$ cat src/rtl/mmio_uart_tx_if.sv
// -----------------------------------------------------------------------------
// mmio_uart_tx_if
//   Data-store bus seen by the memory-mapped UART transmitter.
//   Signals:
//     MemWrite   store strobe from the core
//     DataAdr    32-bit store/load address
//     WriteData  32-bit store data
//     ReadData   32-bit status word returned on the load path
//   Modports:
//     master  : the core side (drives address/data/strobe, reads status)
//     slave   : the UART side (samples address/data/strobe, returns status)
// -----------------------------------------------------------------------------
interface mmio_uart_tx_if;
   logic        MemWrite;
   logic [31:0] DataAdr;
   logic [31:0] WriteData;
   logic [31:0] ReadData;

   modport master (
      output MemWrite,
      output DataAdr,
      output WriteData,
      input  ReadData
   );

   modport slave (
      input  MemWrite,
      input  DataAdr,
      input  WriteData,
      output ReadData
   );
endinterface : mmio_uart_tx_if

$ cat src/rtl/mmio_uart_tx.sv
// -----------------------------------------------------------------------------
// mmio_uart_tx
//   Memory-mapped UART transmitter. Byte stores to TX_ADDR are queued in a
//   small FIFO and sent as 8N1 frames on tx, LSB first. A status word
//   {overflow, full, busy} is returned on the load path at STATUS_ADDR; a
//   store there with WriteData[2]=1 clears the sticky overflow flag.
//   Ports:
//     clk    in   system clock, rising edge
//     reset  in   asynchronous active-high reset
//     bus    slave modport of mmio_uart_tx_if (MemWrite/DataAdr/WriteData in,
//            ReadData out, combinational status)
//     tx     out  serial line, idle high, driven from a flop
//     busy   out  FIFO non-empty or a frame in progress
//     full   out  FIFO holds FIFO_DEPTH entries
// -----------------------------------------------------------------------------
module mmio_uart_tx #(
   parameter logic [31:0] TX_ADDR      = 32'hFFFF_FF00,
   parameter logic [31:0] STATUS_ADDR  = 32'hFFFF_FF04,
   parameter int          CLKS_PER_BIT = 4,
   parameter int          FIFO_DEPTH   = 8
) (
   input  logic                clk,
   input  logic                reset,
   mmio_uart_tx_if.slave       bus,
   output logic                tx,
   output logic                busy,
   output logic                full
);

   localparam int AW = $clog2(FIFO_DEPTH);
   localparam int BW = $clog2(CLKS_PER_BIT);

   localparam logic [BW-1:0] BAUD_LAST = BW'(CLKS_PER_BIT - 1);
   localparam logic [BW-1:0] BAUD_ZERO = BW'(0);
   localparam logic [BW-1:0] BAUD_ONE  = BW'(1);
   localparam logic [AW:0]   PTR_ZERO  = (AW+1)'(0);
   localparam logic [AW:0]   PTR_ONE   = (AW+1)'(1);

   typedef enum logic [1:0] {
      S_IDLE  = 2'd0,
      S_START = 2'd1,
      S_DATA  = 2'd2,
      S_STOP  = 2'd3
   } state_e;

   // FIFO storage and pointers (one extra MSB distinguishes full from empty)
   logic [7:0]  fifo_q [FIFO_DEPTH];
   logic [AW:0] wr_ptr_q, wr_ptr_d;
   logic [AW:0] rd_ptr_q, rd_ptr_d;
   logic        ovf_q, ovf_d;

   // Transmit engine
   state_e       state_q, state_d;
   logic [BW-1:0] baud_q, baud_d;
   logic [2:0]   bit_idx_q, bit_idx_d;
   logic [7:0]   shift_q, shift_d;
   logic         tx_q, tx_d;

   logic empty_s;
   logic full_s;
   logic push_req_s;
   logic push_s;
   logic pop_s;
   logic clr_s;
   logic unused_wdata_s;

   assign empty_s = (wr_ptr_q == rd_ptr_q);
   assign full_s  = (wr_ptr_q[AW] != rd_ptr_q[AW]) &&
                    (wr_ptr_q[AW-1:0] == rd_ptr_q[AW-1:0]);

   // Full is judged on the registered pointers, so a push while full is
   // dropped even if the engine pops on the same edge.
   assign push_req_s = bus.MemWrite && (bus.DataAdr == TX_ADDR);
   assign push_s     = push_req_s && !full_s;
   assign clr_s      = bus.MemWrite && (bus.DataAdr == STATUS_ADDR) && bus.WriteData[2];

   // Only the low byte and the clear bit of WriteData carry meaning.
   assign unused_wdata_s = ^bus.WriteData[31:8];

   assign tx   = tx_q;
   assign full = full_s;
   assign busy = (state_q != S_IDLE) || !empty_s;

   // Status word on the load path
   always_comb begin
      bus.ReadData = 32'h0000_0000;
      if (bus.DataAdr == STATUS_ADDR) begin
         bus.ReadData = {29'b0, ovf_q, full_s, busy};
      end else begin
         bus.ReadData = 32'h0000_0000;
      end
   end

   // FIFO pointer and overflow next-state
   always_comb begin
      wr_ptr_d = wr_ptr_q;
      rd_ptr_d = rd_ptr_q;
      ovf_d    = ovf_q;
      if (push_s) begin
         wr_ptr_d = wr_ptr_q + PTR_ONE;
      end else begin
         wr_ptr_d = wr_ptr_q;
      end
      if (pop_s) begin
         rd_ptr_d = rd_ptr_q + PTR_ONE;
      end else begin
         rd_ptr_d = rd_ptr_q;
      end
      // Set and clear come from different addresses and never coincide.
      if (push_req_s && full_s) begin
         ovf_d = 1'b1;
      end else if (clr_s) begin
         ovf_d = 1'b0;
      end else begin
         ovf_d = ovf_q;
      end
   end

   // FIFO data array; contents are don't-care while the pointers say empty
   always_ff @(posedge clk) begin
      if (push_s) begin
         fifo_q[wr_ptr_q[AW-1:0]] <= bus.WriteData[7:0];
      end
   end

   // Transmit FSM next-state and serial output
   always_comb begin
      state_d   = state_q;
      baud_d    = baud_q;
      bit_idx_d = bit_idx_q;
      shift_d   = shift_q;
      pop_s     = 1'b0;
      tx_d      = 1'b1;

      case (state_q)
         S_IDLE: begin
            if (!empty_s) begin
               pop_s   = 1'b1;
               shift_d = fifo_q[rd_ptr_q[AW-1:0]];
               baud_d  = BAUD_ZERO;
               state_d = S_START;
            end else begin
               state_d = S_IDLE;
            end
         end
         S_START: begin
            if (baud_q == BAUD_LAST) begin
               baud_d    = BAUD_ZERO;
               bit_idx_d = 3'd0;
               state_d   = S_DATA;
            end else begin
               baud_d = baud_q + BAUD_ONE;
            end
         end
         S_DATA: begin
            if (baud_q == BAUD_LAST) begin
               baud_d = BAUD_ZERO;
               if (bit_idx_q == 3'd7) begin
                  state_d = S_STOP;
               end else begin
                  shift_d   = {1'b0, shift_q[7:1]};
                  bit_idx_d = bit_idx_q + 3'd1;
               end
            end else begin
               baud_d = baud_q + BAUD_ONE;
            end
         end
         S_STOP: begin
            if (baud_q == BAUD_LAST) begin
               baud_d  = BAUD_ZERO;
               state_d = S_IDLE;
            end else begin
               baud_d = baud_q + BAUD_ONE;
            end
         end
         default: begin
            state_d = S_IDLE;
            baud_d  = BAUD_ZERO;
         end
      endcase

      // tx is registered from the upcoming state so the line level tracks
      // the state without a combinational path to the pin.
      case (state_d)
         S_START: tx_d = 1'b0;
         S_DATA:  tx_d = shift_d[0];
         S_IDLE:  tx_d = 1'b1;
         S_STOP:  tx_d = 1'b1;
         default: tx_d = 1'b1;
      endcase
   end

   // State, pointer and line registers
   always_ff @(posedge clk or posedge reset) begin
      if (reset) begin
         state_q   <= S_IDLE;
         baud_q    <= BAUD_ZERO;
         bit_idx_q <= 3'd0;
         shift_q   <= 8'h00;
         tx_q      <= 1'b1;
         wr_ptr_q  <= PTR_ZERO;
         rd_ptr_q  <= PTR_ZERO;
         ovf_q     <= 1'b0;
      end else begin
         state_q   <= state_d;
         baud_q    <= baud_d;
         bit_idx_q <= bit_idx_d;
         shift_q   <= shift_d;
         tx_q      <= tx_d;
         wr_ptr_q  <= wr_ptr_d;
         rd_ptr_q  <= rd_ptr_d;
         ovf_q     <= ovf_d;
      end
   end

endmodule : mmio_uart_tx

$ cat src/flat_wrapper.sv
// flat-port wrapper written by rule: the top's interface ports become plain ports
module mmio_uart_tx_flat 
#(
   parameter logic [31:0] TX_ADDR      = 32'hFFFF_FF00,
   parameter logic [31:0] STATUS_ADDR  = 32'hFFFF_FF04,
   parameter int          CLKS_PER_BIT = 4,
   parameter int          FIFO_DEPTH   = 8
)
  (clk, reset, tx, busy, full, bus_MemWrite, bus_DataAdr, bus_WriteData, bus_ReadData);
  mmio_uart_tx_if bus_i ();
  input  logic clk;
  input  logic reset;
  output logic tx;
  output logic busy;
  output logic full;
  input wire logic [$bits(bus_i.MemWrite)-1:0] bus_MemWrite;
  input wire logic [$bits(bus_i.DataAdr)-1:0] bus_DataAdr;
  input wire logic [$bits(bus_i.WriteData)-1:0] bus_WriteData;
  output wire logic [$bits(bus_i.ReadData)-1:0] bus_ReadData;
  assign bus_i.MemWrite = bus_MemWrite;
  assign bus_i.DataAdr = bus_DataAdr;
  assign bus_i.WriteData = bus_WriteData;
  assign bus_ReadData = bus_i.ReadData;
  mmio_uart_tx #(.TX_ADDR(TX_ADDR), .STATUS_ADDR(STATUS_ADDR), .CLKS_PER_BIT(CLKS_PER_BIT), .FIFO_DEPTH(FIFO_DEPTH)) u_core (.clk(clk), .reset(reset), .bus(bus_i), .tx(tx), .busy(busy), .full(full));
endmodule
$ cat config.mk
export PLATFORM = ihp-sg13g2
export DESIGN_NAME = mmio_uart_tx_flat
export DESIGN_NICKNAME = d
export VERILOG_FILES = /design/src/rtl/mmio_uart_tx_if.sv /design/src/rtl/mmio_uart_tx.sv /design/src/flat_wrapper.sv
export SDC_FILE = /design/constraint.sdc
export NUM_CORES = 1
export LEC_CHECK = 0
export ABC_CLOCK_PERIOD_IN_PS = 3160
export BUFFER_PORTS_ARGS = -buffer_cell sg13g2_buf_2
export CAP_MARGIN = 20
export CORE_MARGIN = 24
export CORE_UTILIZATION = 35
export CTS_CLUSTER_SIZE = 7
export DETAILED_ROUTE_END_ITERATION = 6
export PLACE_DENSITY = 0.62
export REMOVE_ABC_BUFFERS = 1
export SETUP_SLACK_MARGIN = 0.15
export SYNTH_ARGS = -nofsm -noshare
export SYNTH_HDL_FRONTEND = slang
export SYNTH_SLANG_ARGS = --single-unit
$ cat constraint.sdc
create_clock -name clk -period 3.16 [get_ports clk]
set_input_delay 0.474 -clock clk [delete_from_list [all_inputs] [get_ports clk]]
set_output_delay 0.474 -clock clk [all_outputs]
set_load 0.03 [all_outputs]
==> impl_metrics.env, run 1 <==
export IMPL_violations="fanout limit"
export IMPL_vias_per_cell=5.78
export IMPL_finalNonFillerCells=499
export IMPL_num_vias=2884
export IMPL_diodes=0
export IMPL_wl_per_cell_um=29.6
export IMPL_die_w_um=202
export IMPL_hold_depth=2
export IMPL_synth_cell_type_count=38
export IMPL_hold_slack_ns=0.288
export IMPL_synth_warnings=1
export IMPL_rows=39
export IMPL_grt_pass1_wl_um=23100
export IMPL_ctsHoldBuffers=0
export IMPL_skew_ns=0.00679
export IMPL_syn_inst=380
export IMPL_rsz0062_at_grt="no"
export IMPL_ant_nets=0
export IMPL_rr_endpoint="u_core.fifo_q[7][3]$_DFFE_PP_"
export IMPL_worst_pin_slew_ns=0.410
export IMPL_post_dp_hpwl_um=11200
export IMPL_drv_fanout=1
export IMPL_grt_pass1_vias=3217
export IMPL_min_delay_start="u_core.shift_q[3]$_DFFE_PP0P_"
export IMPL_crit_type="register to primary output"
export IMPL_syn_avg_cell_area_um2=21.7
export IMPL_gp_congestion=0.545
export IMPL_power_density_nw_per_um2=277
export IMPL_crit_required_ns=2.69
export IMPL_drt_total_wl_um=14800
export IMPL_io_buffers=48
export IMPL_post_cts_setup_buffers=0
export IMPL_antenna_found_initial=0
export IMPL_tritoncts="done"
export IMPL_synth_area_um2=8260
export IMPL_setup_viol=0
export IMPL_peakVddDrop_v=0.00410
export IMPL_setup_tns_ns=0
export IMPL_grt_usage_pct=4.99
export IMPL_cp_data_arrival_time_ns=1.73
export IMPL_worst_r2r_path_depth=7
export IMPL_layout_commonest_cell="dfrbpq_1"
export IMPL_io_pins=102
export IMPL_fmax_mhz=453
export IMPL_taps=0
export IMPL_numCtsBuffers=17
export IMPL_grt_max_degree=17
export IMPL_stdcell_area_um2=9710
export IMPL_fin_nets=561
export IMPL_grt_overflow_total=0
export IMPL_finalHoldViolCount=0
export IMPL_hold_end="u_core.shift_q[3]$_DFFE_PP0P_"
export IMPL_end_kind="primary output"
export IMPL_cts_root_buffer="buf_8"
export IMPL_cellLeakagePower_nw=867
export IMPL_drt_pass1_iter_count=4
export IMPL_synth_area_leaders="dfrbpq_1 53%, mux2_1 16%, mux4_1 7.4%, buf_1 3.7%, buf_4 2.1%"
export IMPL_synth_seq_cells=89
export IMPL_status="finished with violations"
export IMPL_fin_crit_sh_pct=69.9
export IMPL_dp_cells=475
export IMPL_ys_seq_area_share_pct=52.8
export IMPL_maxCapViolCount=0
export IMPL_power_w=0.00269
export IMPL_placed_cell_area_um2=8920
export IMPL_path_max_fanout=7
export IMPL_synth_top_area_share_pct=52.8
export IMPL_mostFrequentLayoutCells="89 x dfrbpq_1, 71 x mux2_1, 64 x tiehi"
export IMPL_synth_top_area_cell="dfrbpq_1"
export IMPL_cts_max_level=4
export IMPL_clk_pin_slew_worst_paths_ns=0.03
export IMPL_die_h_um=202
export IMPL_synthToLayoutAreaGrowth_pct=17.5
export IMPL_relSlewSlack_pct=83.6
export IMPL_coreArea_um2=22600
export IMPL_cts_sinks=89
export IMPL_period_minus_slack_ns=2.21
export IMPL_drtIter0Drc=99
export IMPL_reg2reg_from="u_core.rd_ptr_q[0]$_DFFE_PP0P_"
export IMPL_cts_resized=0
export IMPL_r2r_setup_slack_ns=1.46
export IMPL_drive_above_1_share_pct=15.4
export IMPL_crit_path_start_kind="register"
export IMPL_clockBufferDepth=2
export IMPL_slew_violations=0
export IMPL_clk_latency_ns=0.30
export IMPL_min_path_type="register to register"
export IMPL_start_util_pct=36.5
export IMPL_dieArea_um2=40700
export IMPL_drc=0
## sequential cells by signal (all words and copies together), names as in the netlist
register,flops
u_core.ovf_q,1
u_core.rd_ptr_q,4
u_core.fifo_q,64
u_core.tx,1
u_core.baud_q,2
u_core.shift_q,8
u_core.wr_ptr_q,4
u_core.bit_idx_q,3
u_core.state_q,2
## through the flow
stage / util [%] / worst slack (ns)
floorplan: - / 1.12
global placement: 39.4 / 1.02
detailed placement: 39.4 / 1.02
CTS: 42.9 / 0.928
global route: 42.9 / 0.755
finish: 42.9 / 0.953
## report_power, final
part,total [W],switching (W),internal [W]
combinational,0.0000660,0.0000492,0.0000167
clock,0.00111,0.000347,0.000763
sequential,0.00152,0.00000000796,0.00152
## routing by layer
metal | global-route usage (%) | vias up | routed length (µm)
Metal1 | - | 1538 | -
Metal2 | 12.8 | 1311 | 8350
Metal3 | 7.73 | 35 | 6200
Metal4 | 0 | 0 | 206
Metal5 | 0 | - | 0
## worst max-delay path: stages, from the launching register on
cell	delay [ns]
dfrbpq_1	0.37
xnor2_1	0.18
nand4_1	0.38
nor2b_1	0.28
nor2_1	0.09
buf_2	0.13
## layout make-up
class / instances / area, µm²
clock buffer: 17 / 749
clock inverter: 7 / 38.1
fill: 1319 / 12900
inverter: 13 / 78.0
multi-input combinational: 214 / 3240
sequential: 89 / 4360
tie: 93 / 675
timing repair buffer: 66 / 566
## cells by family (layout without fill, tap and decap cells)
family,after synthesis,count (layout),synth area share [%]
AOI/OAI and AO/OA,29,29,3.66
xor gates and xnor gates,13,13,2.28
buffers and inverters,75,103,7.80
DFF,89,89,52.8
muxes,87,87,23.0
other,2,93,0.176
and+or+nand+nor,85,85,10.3
## synthesized netlist by cell type (all sizes together)
library cell and count:
a21o 2, a21oi 7, a221oi 2, a22oi 9, and2 4, and3 2, and4 4, buf 62
dfrbpq 89, inv 13, mux2 71, mux4 16, nand2 24, nand2b 6, nand3 3, nand3b 2
nand4 10, nor2 13, nor2b 5, nor3 3, nor4 7, o21ai 9, or2 1, or4 1
tiehi 1, tielo 1, xnor2 9, xor2 4
## worst max-delay path by stage
| stage | from | to | slack (ns) |
|---|---|---|---|
| after global placement | bus_DataAdr[1] | u_core.fifo_q[7][3]$_DFFE_PP_ | 1.02 |
| final | u_core.rd_ptr_q[0]$_DFFE_PP0P_ | bus_ReadData[0] | 0.95 |
| after detailed placement | bus_DataAdr[1] | u_core.fifo_q[7][3]$_DFFE_PP_ | 1.02 |
| after global routing | u_core.rd_ptr_q[0]$_DFFE_PP0P_ | bus_ReadData[0] | 0.76 |
| after floorplan | u_core.rd_ptr_q[0]$_DFFE_PP0P_ | bus_ReadData[1] | 1.12 |
| after CTS | u_core.rd_ptr_q[0]$_DFFE_PP0P_ | bus_ReadData[0] | 0.93 |
Note: power is estimated with default switching activity, not from simulation.
==> inputs of run 2 (changes only) <==
--- a/config.mk
+++ b/config.mk
@@ -5,7 +5,8 @@
 export SDC_FILE = /design/constraint.sdc
 export NUM_CORES = 1
 export LEC_CHECK = 0
-export ABC_CLOCK_PERIOD_IN_PS = 3160
+export ABC_AREA = 1
+export ABC_CLOCK_PERIOD_IN_PS = 2200
 export BUFFER_PORTS_ARGS = -buffer_cell sg13g2_buf_2
 export CAP_MARGIN = 20
 export CORE_MARGIN = 24
==> constraint.sdc (replaced) <==
create_clock -name clk -period 2.2 [get_ports clk]
set_input_delay 0.33 -clock clk [delete_from_list [all_inputs] [get_ports clk]]
set_output_delay 0.33 -clock clk [all_outputs]
set_load 0.03 [all_outputs]
==> impl_metrics.env, run 2 <==
export IMPL_largest_reg_flops=64
export IMPL_path_max_fanout=8
export IMPL_worst_pin_slew_ns=0.260
export IMPL_power_density_nw_per_um2=387
export IMPL_clockBufferDepth=2
export IMPL_cts_max_level=4
export IMPL_dieArea_um2=41000
export IMPL_start_util_pct=35.8
export IMPL_synthToLayoutAreaGrowth_pct=19.7
export IMPL_syn_inst=552
export IMPL_cts_root_buffer="buf_8"
export IMPL_seq_power_share_pct=56.1
export IMPL_grt_pass1_wl_um=25400
export IMPL_drt_pass1_iter_count=4
export IMPL_synth_cell_type_count=28
export IMPL_ys_seq_area_share_pct=52.1
export IMPL_hold_depth=3
export IMPL_coreArea_um2=23400
export IMPL_drtIter0Drc=132
export IMPL_status="finished with violations"
export IMPL_rr_endpoint="u_core.fifo_q[6][7]$_DFFE_PP_"
export IMPL_violations="fanout limit"
export IMPL_crit_path_cell_trace="xnor2_1, nand2_1, nor2_1, nand2_1, nor2_1, nor2_1, buf_2"
export IMPL_swShare_pct=14.9
export IMPL_wl_metal4_um=346
export IMPL_cpMostUsedCell="nor2_1"
export IMPL_cellLeakagePower_nw=882
export IMPL_io_buffers=48
export IMPL_wirelength_metal2_um=8440
export IMPL_clk_pin_slew_worst_paths_ns=0.03
export IMPL_reg2reg_from="u_core.wr_ptr_q[1]$_DFFE_PP0P_"
export IMPL_fin_nets=760
export IMPL_crit_type="register to primary output"
export IMPL_crit_required_ns=1.87
export IMPL_pre_cts_ws_ns=0.478
export IMPL_syn_avg_cell_area_um2=15.2
export IMPL_layout_commonest_cell="nand2_1"
export IMPL_drt_total_wl_um=16300
export IMPL_setup_viol=0
export IMPL_synth_most_common_cell="nand2_1"
export IMPL_intPower_w=0.00329
export IMPL_cts_sinks=89
export IMPL_clk_latency_ns=0.30
export IMPL_cpMaxStageDelayCell="dfrbpq_1"
export IMPL_diodes=0
export IMPL_slew_violations=0
export IMPL_cp_slowest_stage_delay_ns=0.26
export IMPL_crit_path_start_kind="register"
export IMPL_period_minus_slack_ns=1.63
export IMPL_grt_max_degree=17
export IMPL_synth_top_area_cell="dfrbpq_1"
export IMPL_setup_tns_ns=0
export IMPL_grt_usage_pct=5.40
export IMPL_synth_top_area_share_pct=52.1
export IMPL_cp_data_arrival_time_ns=1.30
export IMPL_relSlewSlack_pct=89.6
export IMPL_drive_above_1_share_pct=15.9
export IMPL_finalHoldViolCount=0
export IMPL_ctsHoldBuffers=0
export IMPL_post_cts_setup_buffers=0
export IMPL_synth_area_um2=8360
export IMPL_cts_resized=0
export IMPL_placed_cell_area_um2=9230
export IMPL_end_kind="primary output"
export IMPL_min_delay_start="bus_WriteData[1]"
export IMPL_synthFlopType="dfrbpq_1"
export IMPL_io_pins=102
export IMPL_numCtsBuffers=17
export IMPL_stdcell_area_um2=10000
export IMPL_p_sw_w=0.000579
export IMPL_maxCapViolCount=0
export IMPL_synth_area_leaders="dfrbpq_1 52%, nand2_1 10%, o21ai_1 6.7%, nand3_1 5.1%, nand2b_1 3.9%"
export IMPL_gp_congestion=0.567
export IMPL_hold_slack_ns=0.221
export IMPL_peakVddDrop_v=0.00503
export IMPL_die_h_um=203
export IMPL_setup_ws_ns=0.569
export IMPL_synth_warnings=1
export IMPL_final_util_pct=42.9
export IMPL_ant_nets=0
export IMPL_fmax_mhz=613
export IMPL_tritoncts="done"
export IMPL_die_w_um=203
export IMPL_r2r_setup_slack_ns=0.68
export IMPL_hold_end="u_core.fifo_q[2][1]$_DFFE_PP_"
export IMPL_grt_overflow_total=0
export IMPL_post_dp_hpwl_um=12800
export IMPL_antenna_found_initial=0
export IMPL_synthTopCellsByCount="119 x nand2_1, 89 x dfrbpq_1, 62 x o21ai_1"
export IMPL_fin_crit_sh_pct=74.1
export IMPL_drv_fanout=1
export IMPL_dr_wl_metal3_um=7560
export IMPL_vias_per_cell=5.28
export IMPL_rsz0062_at_grt="no"
export IMPL_wl_per_cell_um=23.4
export IMPL_grt_pass1_vias=3831
export IMPL_drc=0
export IMPL_synth_seq_cells=89
export IMPL_combPwrFrac_pct=2.6
export IMPL_skew_ns=0.00281
export IMPL_num_vias=3688
export IMPL_mostFrequentLayoutCells="119 x nand2_1, 89 x dfrbpq_1, 64 x tiehi"
export IMPL_worst_r2r_path_depth=10
export IMPL_clkPwrFrac_pct=41.3
export IMPL_taps=0
export IMPL_min_path_type="primary input to register"
export IMPL_rows=40
[run 2: cell types whose count changed in the layout (fill, tap and decap cells not counted), sizes merged, moves of 24 or more]
cell    delta
nor2      +24
inv       +27
o21ai     +53
nand2    +113
nand2b    +30
nand3     +44
mux2      -71
[run 2: worst max path at each step]
stage / slack, ns / to / from
3_3_place_gp: 0.51 / u_core.fifo_q[6][7]$_DFFE_PP_ / bus_DataAdr[4]
3_5_place_dp: 0.48 / u_core.fifo_q[6][7]$_DFFE_PP_ / bus_DataAdr[4]
5_1_grt: 0.43 / bus_ReadData[0] / u_core.wr_ptr_q[1]$_DFFE_PP0P_
4_1_cts: 0.55 / bus_ReadData[0] / u_core.wr_ptr_q[1]$_DFFE_PP0P_
6_report: 0.57 / bus_ReadData[0] / u_core.wr_ptr_q[1]$_DFFE_PP0P_
2_1_floorplan: 0.72 / u_core.fifo_q[6][0]$_DFFE_PP_ / u_core.rd_ptr_q[0]$_DFFE_PP0P_
[run 2: kinds of logic (layout without fill, tap and decap cells)]
logic type | Yosys count | count (layout) | synth area share (%)
buffers and inverters | 89 | 144 | 8.48
other | 2 | 93 | 0.174
and+or+nand+nor | 268 | 268 | 26.9
AOI/OAI and AO/OA | 93 | 93 | 10.4
xor gates and xnor gates | 11 | 11 | 1.91
DFF | 89 | 89 | 52.1
[run 2: metrics by stage]
stage	instances	power (W)
after floorplan	594	0.00225
after detailed placement	674	0.00229
after CTS	698	0.00390
after global routing	698	0.00397
final	698	0.00387
after global placement	674	0.00229
[run 2: power by group through the flow]
stage / Combinational, W / Clock (W) / Sequential [W]
after CTS: 0.0000954 / 0.00163 / 0.00217
after detailed placement: 0.0000950 / 0 / 0.00219
after global routing: 0.000112 / 0.00169 / 0.00217
after global placement: 0.0000938 / 0 / 0.00219
after floorplan: 0.0000585 / 0 / 0.00219
final: 0.000100 / 0.00160 / 0.00217
[run 2: cell type report]
class / instances / area [µm²]
Fill cell: 1442 / 13400
Sequential cell: 89 / 4360
Multi-Input combinational cell: 372 / 3280
Clock buffer: 17 / 749
Tie cell: 93 / 675
Timing Repair Buffer: 80 / 668
Inverter: 40 / 245
Clock inverter: 7 / 38.1
[run 2: metal layers]
metal / GRT usage, % / share of wire, % / vias up
Metal3: 9.11 / 46 / 43
Metal5: 0 / 0 / -
Metal2: 12.9 / 52 / 1623
Metal1: - / - / 2022
Metal4: 0 / 2.1 / 0
[run 2: worst max-delay path, delay by kind of cell (launching register included)]
| family | cells | cell delay (ns) |
|---|---|---|
| and+or+nand+nor | 5 | 0.50 |
| DFF | 1 | 0.26 |
| xor gates and xnor gates | 1 | 0.13 |
| buffers and inverters | 1 | 0.12 |
==> inputs of run 3 (changes only) <==
--- a/config.mk
+++ b/config.mk
@@ -6,14 +6,14 @@
 export NUM_CORES = 1
 export LEC_CHECK = 0
 export ABC_AREA = 1
-export ABC_CLOCK_PERIOD_IN_PS = 2200
+export ABC_CLOCK_PERIOD_IN_PS = 1400
 export BUFFER_PORTS_ARGS = -buffer_cell sg13g2_buf_2
 export CAP_MARGIN = 20
 export CORE_MARGIN = 24
 export CORE_UTILIZATION = 35
 export CTS_CLUSTER_SIZE = 7
 export DETAILED_ROUTE_END_ITERATION = 6
-export PLACE_DENSITY = 0.62
+export PLACE_DENSITY = 0.65
 export REMOVE_ABC_BUFFERS = 1
 export SETUP_SLACK_MARGIN = 0.15
 export SYNTH_ARGS = -nofsm -noshare
==> constraint.sdc (replaced) <==
create_clock -name clk -period 1.4 [get_ports clk]
set_input_delay 0.21 -clock clk [delete_from_list [all_inputs] [get_ports clk]]
set_output_delay 0.21 -clock clk [all_outputs]
set_load 0.03 [all_outputs]
==> impl_metrics.env, run 3 (synthesized netlist as in run 2, its figures left out) <==
export IMPL_power_density_nw_per_um2=566
export IMPL_drc=0
export IMPL_status="finished with violations"
export IMPL_ff_latch_area_um2=4370
export IMPL_slew_violations=0
export IMPL_stdcell_area_um2=10800
export IMPL_diodes=0
export IMPL_p_sw_w=0.000946
export IMPL_swShare_pct=15.4
export IMPL_grt_overflow_total=0
export IMPL_grt_pass1_wl_um=26800
export IMPL_clkPwrFrac_pct=41.6
export IMPL_wl_per_cell_um=23.3
export IMPL_taps=0
export IMPL_ctsHoldBuffers=0
export IMPL_maxCapViolCount=0
export IMPL_worst_pin_slew_ns=0.225
export IMPL_die_w_um=203
export IMPL_dieArea_um2=41000
export IMPL_post_dp_hpwl_um=13100
export IMPL_io_pins=102
export IMPL_ant_nets=0
export IMPL_drt_pass1_iter_count=4
export IMPL_cts_sinks=89
export IMPL_layout_commonest_cell="nand2_1"
export IMPL_placed_cell_area_um2=9450
export IMPL_cpMostUsedCell="nand2_2"
export IMPL_finalHoldViolCount=0
export IMPL_skew_ns=0.00754
export IMPL_grt_pass1_vias=4033
export IMPL_cp_data_arrival_time_ns=1.40
export IMPL_hold_slack_ns=0.0983
export IMPL_cts_max_level=4
export IMPL_clockBufferDepth=2
export IMPL_crit_path_start_kind="register"
export IMPL_synthToLayoutAreaGrowth_pct=29.3
export IMPL_rows=40
export IMPL_seq_power_share_pct=55.8
export IMPL_rsz0062_at_grt="yes"
export IMPL_intPower_w=0.00518
export IMPL_antenna_found_initial=0
export IMPL_min_path_type="primary input to register"
export IMPL_power_w=0.00613
export IMPL_violations="fanout limit"
export IMPL_die_h_um=203
export IMPL_end_kind="register"
export IMPL_peakVddDrop_v=0.00836
export IMPL_tritoncts="done"
export IMPL_crit_type="register to register"
export IMPL_crit_family="simple AND/OR/NAND/NOR gates"
export IMPL_cts_root_buffer="buf_8"
export IMPL_start_util_pct=35.8
export IMPL_crit_path_cell_trace="xor2_1, nor3_2, inv_2, buf_8, nand2_2, nor2_2, nand2_2, buf_4, o21ai_1"
export IMPL_pre_cts_ws_ns=-0.000587
export IMPL_num_vias=3923
export IMPL_clk_pin_slew_worst_paths_ns=0.03
export IMPL_period_minus_slack_ns=1.25
export IMPL_grt_max_degree=17
export IMPL_vias_per_cell=5.26
export IMPL_path_max_fanout=6
export IMPL_cpMaxStageDelayCell="dfrbpq_2"
export IMPL_relSlewSlack_pct=91.0
export IMPL_fillers=1393
export IMPL_io_buffers=48
export IMPL_drt_total_wl_um=17400
export IMPL_cp_slowest_stage_delay_ns=0.20
export IMPL_fin_crit_sh_pct=89.3
export IMPL_setup_ws_ns=0.149
export IMPL_clk_latency_ns=0.30
export IMPL_cellLeakagePower_nw=847
export IMPL_drive_above_1_share_pct=22.7
export IMPL_coreArea_um2=23400
export IMPL_gp_congestion=0.563
export IMPL_fin_nets=808
export IMPL_grt_usage_pct=5.64
export IMPL_critPathBufInv=3
export IMPL_setup_viol=0
export IMPL_combPwrFrac_pct=2.6
export IMPL_largest_reg_flops=64
export IMPL_crit_required_ns=1.55
export IMPL_multi_input_area_um2=3350
export IMPL_numCtsBuffers=17
export IMPL_drtIter0Drc=214
export IMPL_fmax_mhz=800
export IMPL_drv_fanout=1
export IMPL_mostFrequentLayoutCells="106 x nand2_1, 83 x dfrbpq_1, 64 x tiehi"
[run 3: per-stage QoR]
| stage | setup TNS [ns] | instances | util, % |
|---|---|---|---|
| CTS | 0 | 733 | 44.7 |
| global route | 0 | 746 | 46.3 |
| global placement | 0 | 694 | 40.5 |
| finish | 0 | 746 | 46.3 |
| floorplan | -0.632 | 594 | - |
| detailed placement | -0.000587 | 694 | 40.5 |
[run 3: cell type report]
cell class                 instances  area share [%]
sequential                        89            40.4
clock buffer                      17            6.93
clock inverter                     7           0.352
inverter                          40            2.28
timing repair buffer             128            12.8
tie                               93            6.24
multi-input combinational        372            31.0
[run 3: power groups by stage]
stage / logic (W) / registers, W / clock network [W]
after floorplan: 0.0000920 / 0.00345 / 0
after global placement: 0.000148 / 0.00345 / 0
after detailed placement: 0.000150 / 0.00345 / 0
after CTS: 0.000150 / 0.00341 / 0.00258
after global routing: 0.000180 / 0.00341 / 0.00268
final: 0.000160 / 0.00342 / 0.00255
[run 3: worst paths after layout]
| path | start | cells after the start | endpoint | slack [ns] |
|---|---|---|---|---|
| worst min register to register | u_core.fifo_q[0][1]$_DFFE_PP_ | 2 | u_core.fifo_q[0][1]$_DFFE_PP_ | 0.28 |
| max in group asynchronous | reset | 3 | u_core.shift_q[1]$_DFFE_PP0P_ | 0.91 |
| worst max register to register | u_core.rd_ptr_q[0]$_DFFE_PP0P_ | 9 | u_core.fifo_q[1][0]$_DFFE_PP_ | 0.15 |
| min in group asynchronous | reset | 2 | u_core.rd_ptr_q[0]$_DFFE_PP0P_ | 0.23 |
| worst max-delay path | u_core.rd_ptr_q[0]$_DFFE_PP0P_ | 9 | u_core.fifo_q[1][0]$_DFFE_PP_ | 0.15 |
| worst min-delay path | bus_WriteData[7] | 3 | u_core.fifo_q[2][7]$_DFFE_PP_ | 0.1 |
[run 3: tightest hold or removal path: stages]
cell and delay, ns:
buf_2 0.06, nand3_1 0.05, nand2_2 0.04
[run 3: repair_timing]
action	in CTS	in global routing
setup buffers	15	13
gates resized for setup	20	44
endpoints found under the setup margin	31	75
endpoints found under the hold margin	0	0
pin swaps	9	19
[run 3: layer usage]
layer   share of wire [%]  GRT usage (%)  wire length, µm  vias to the layer above
Metal2                 54           13.6             9440                     1733
Metal1                  -              -                -                     2119
Metal3                 44           9.32             7600                       69
Metal4                1.9         0.0851              328                        2
Metal5              0.046              0                8                        -
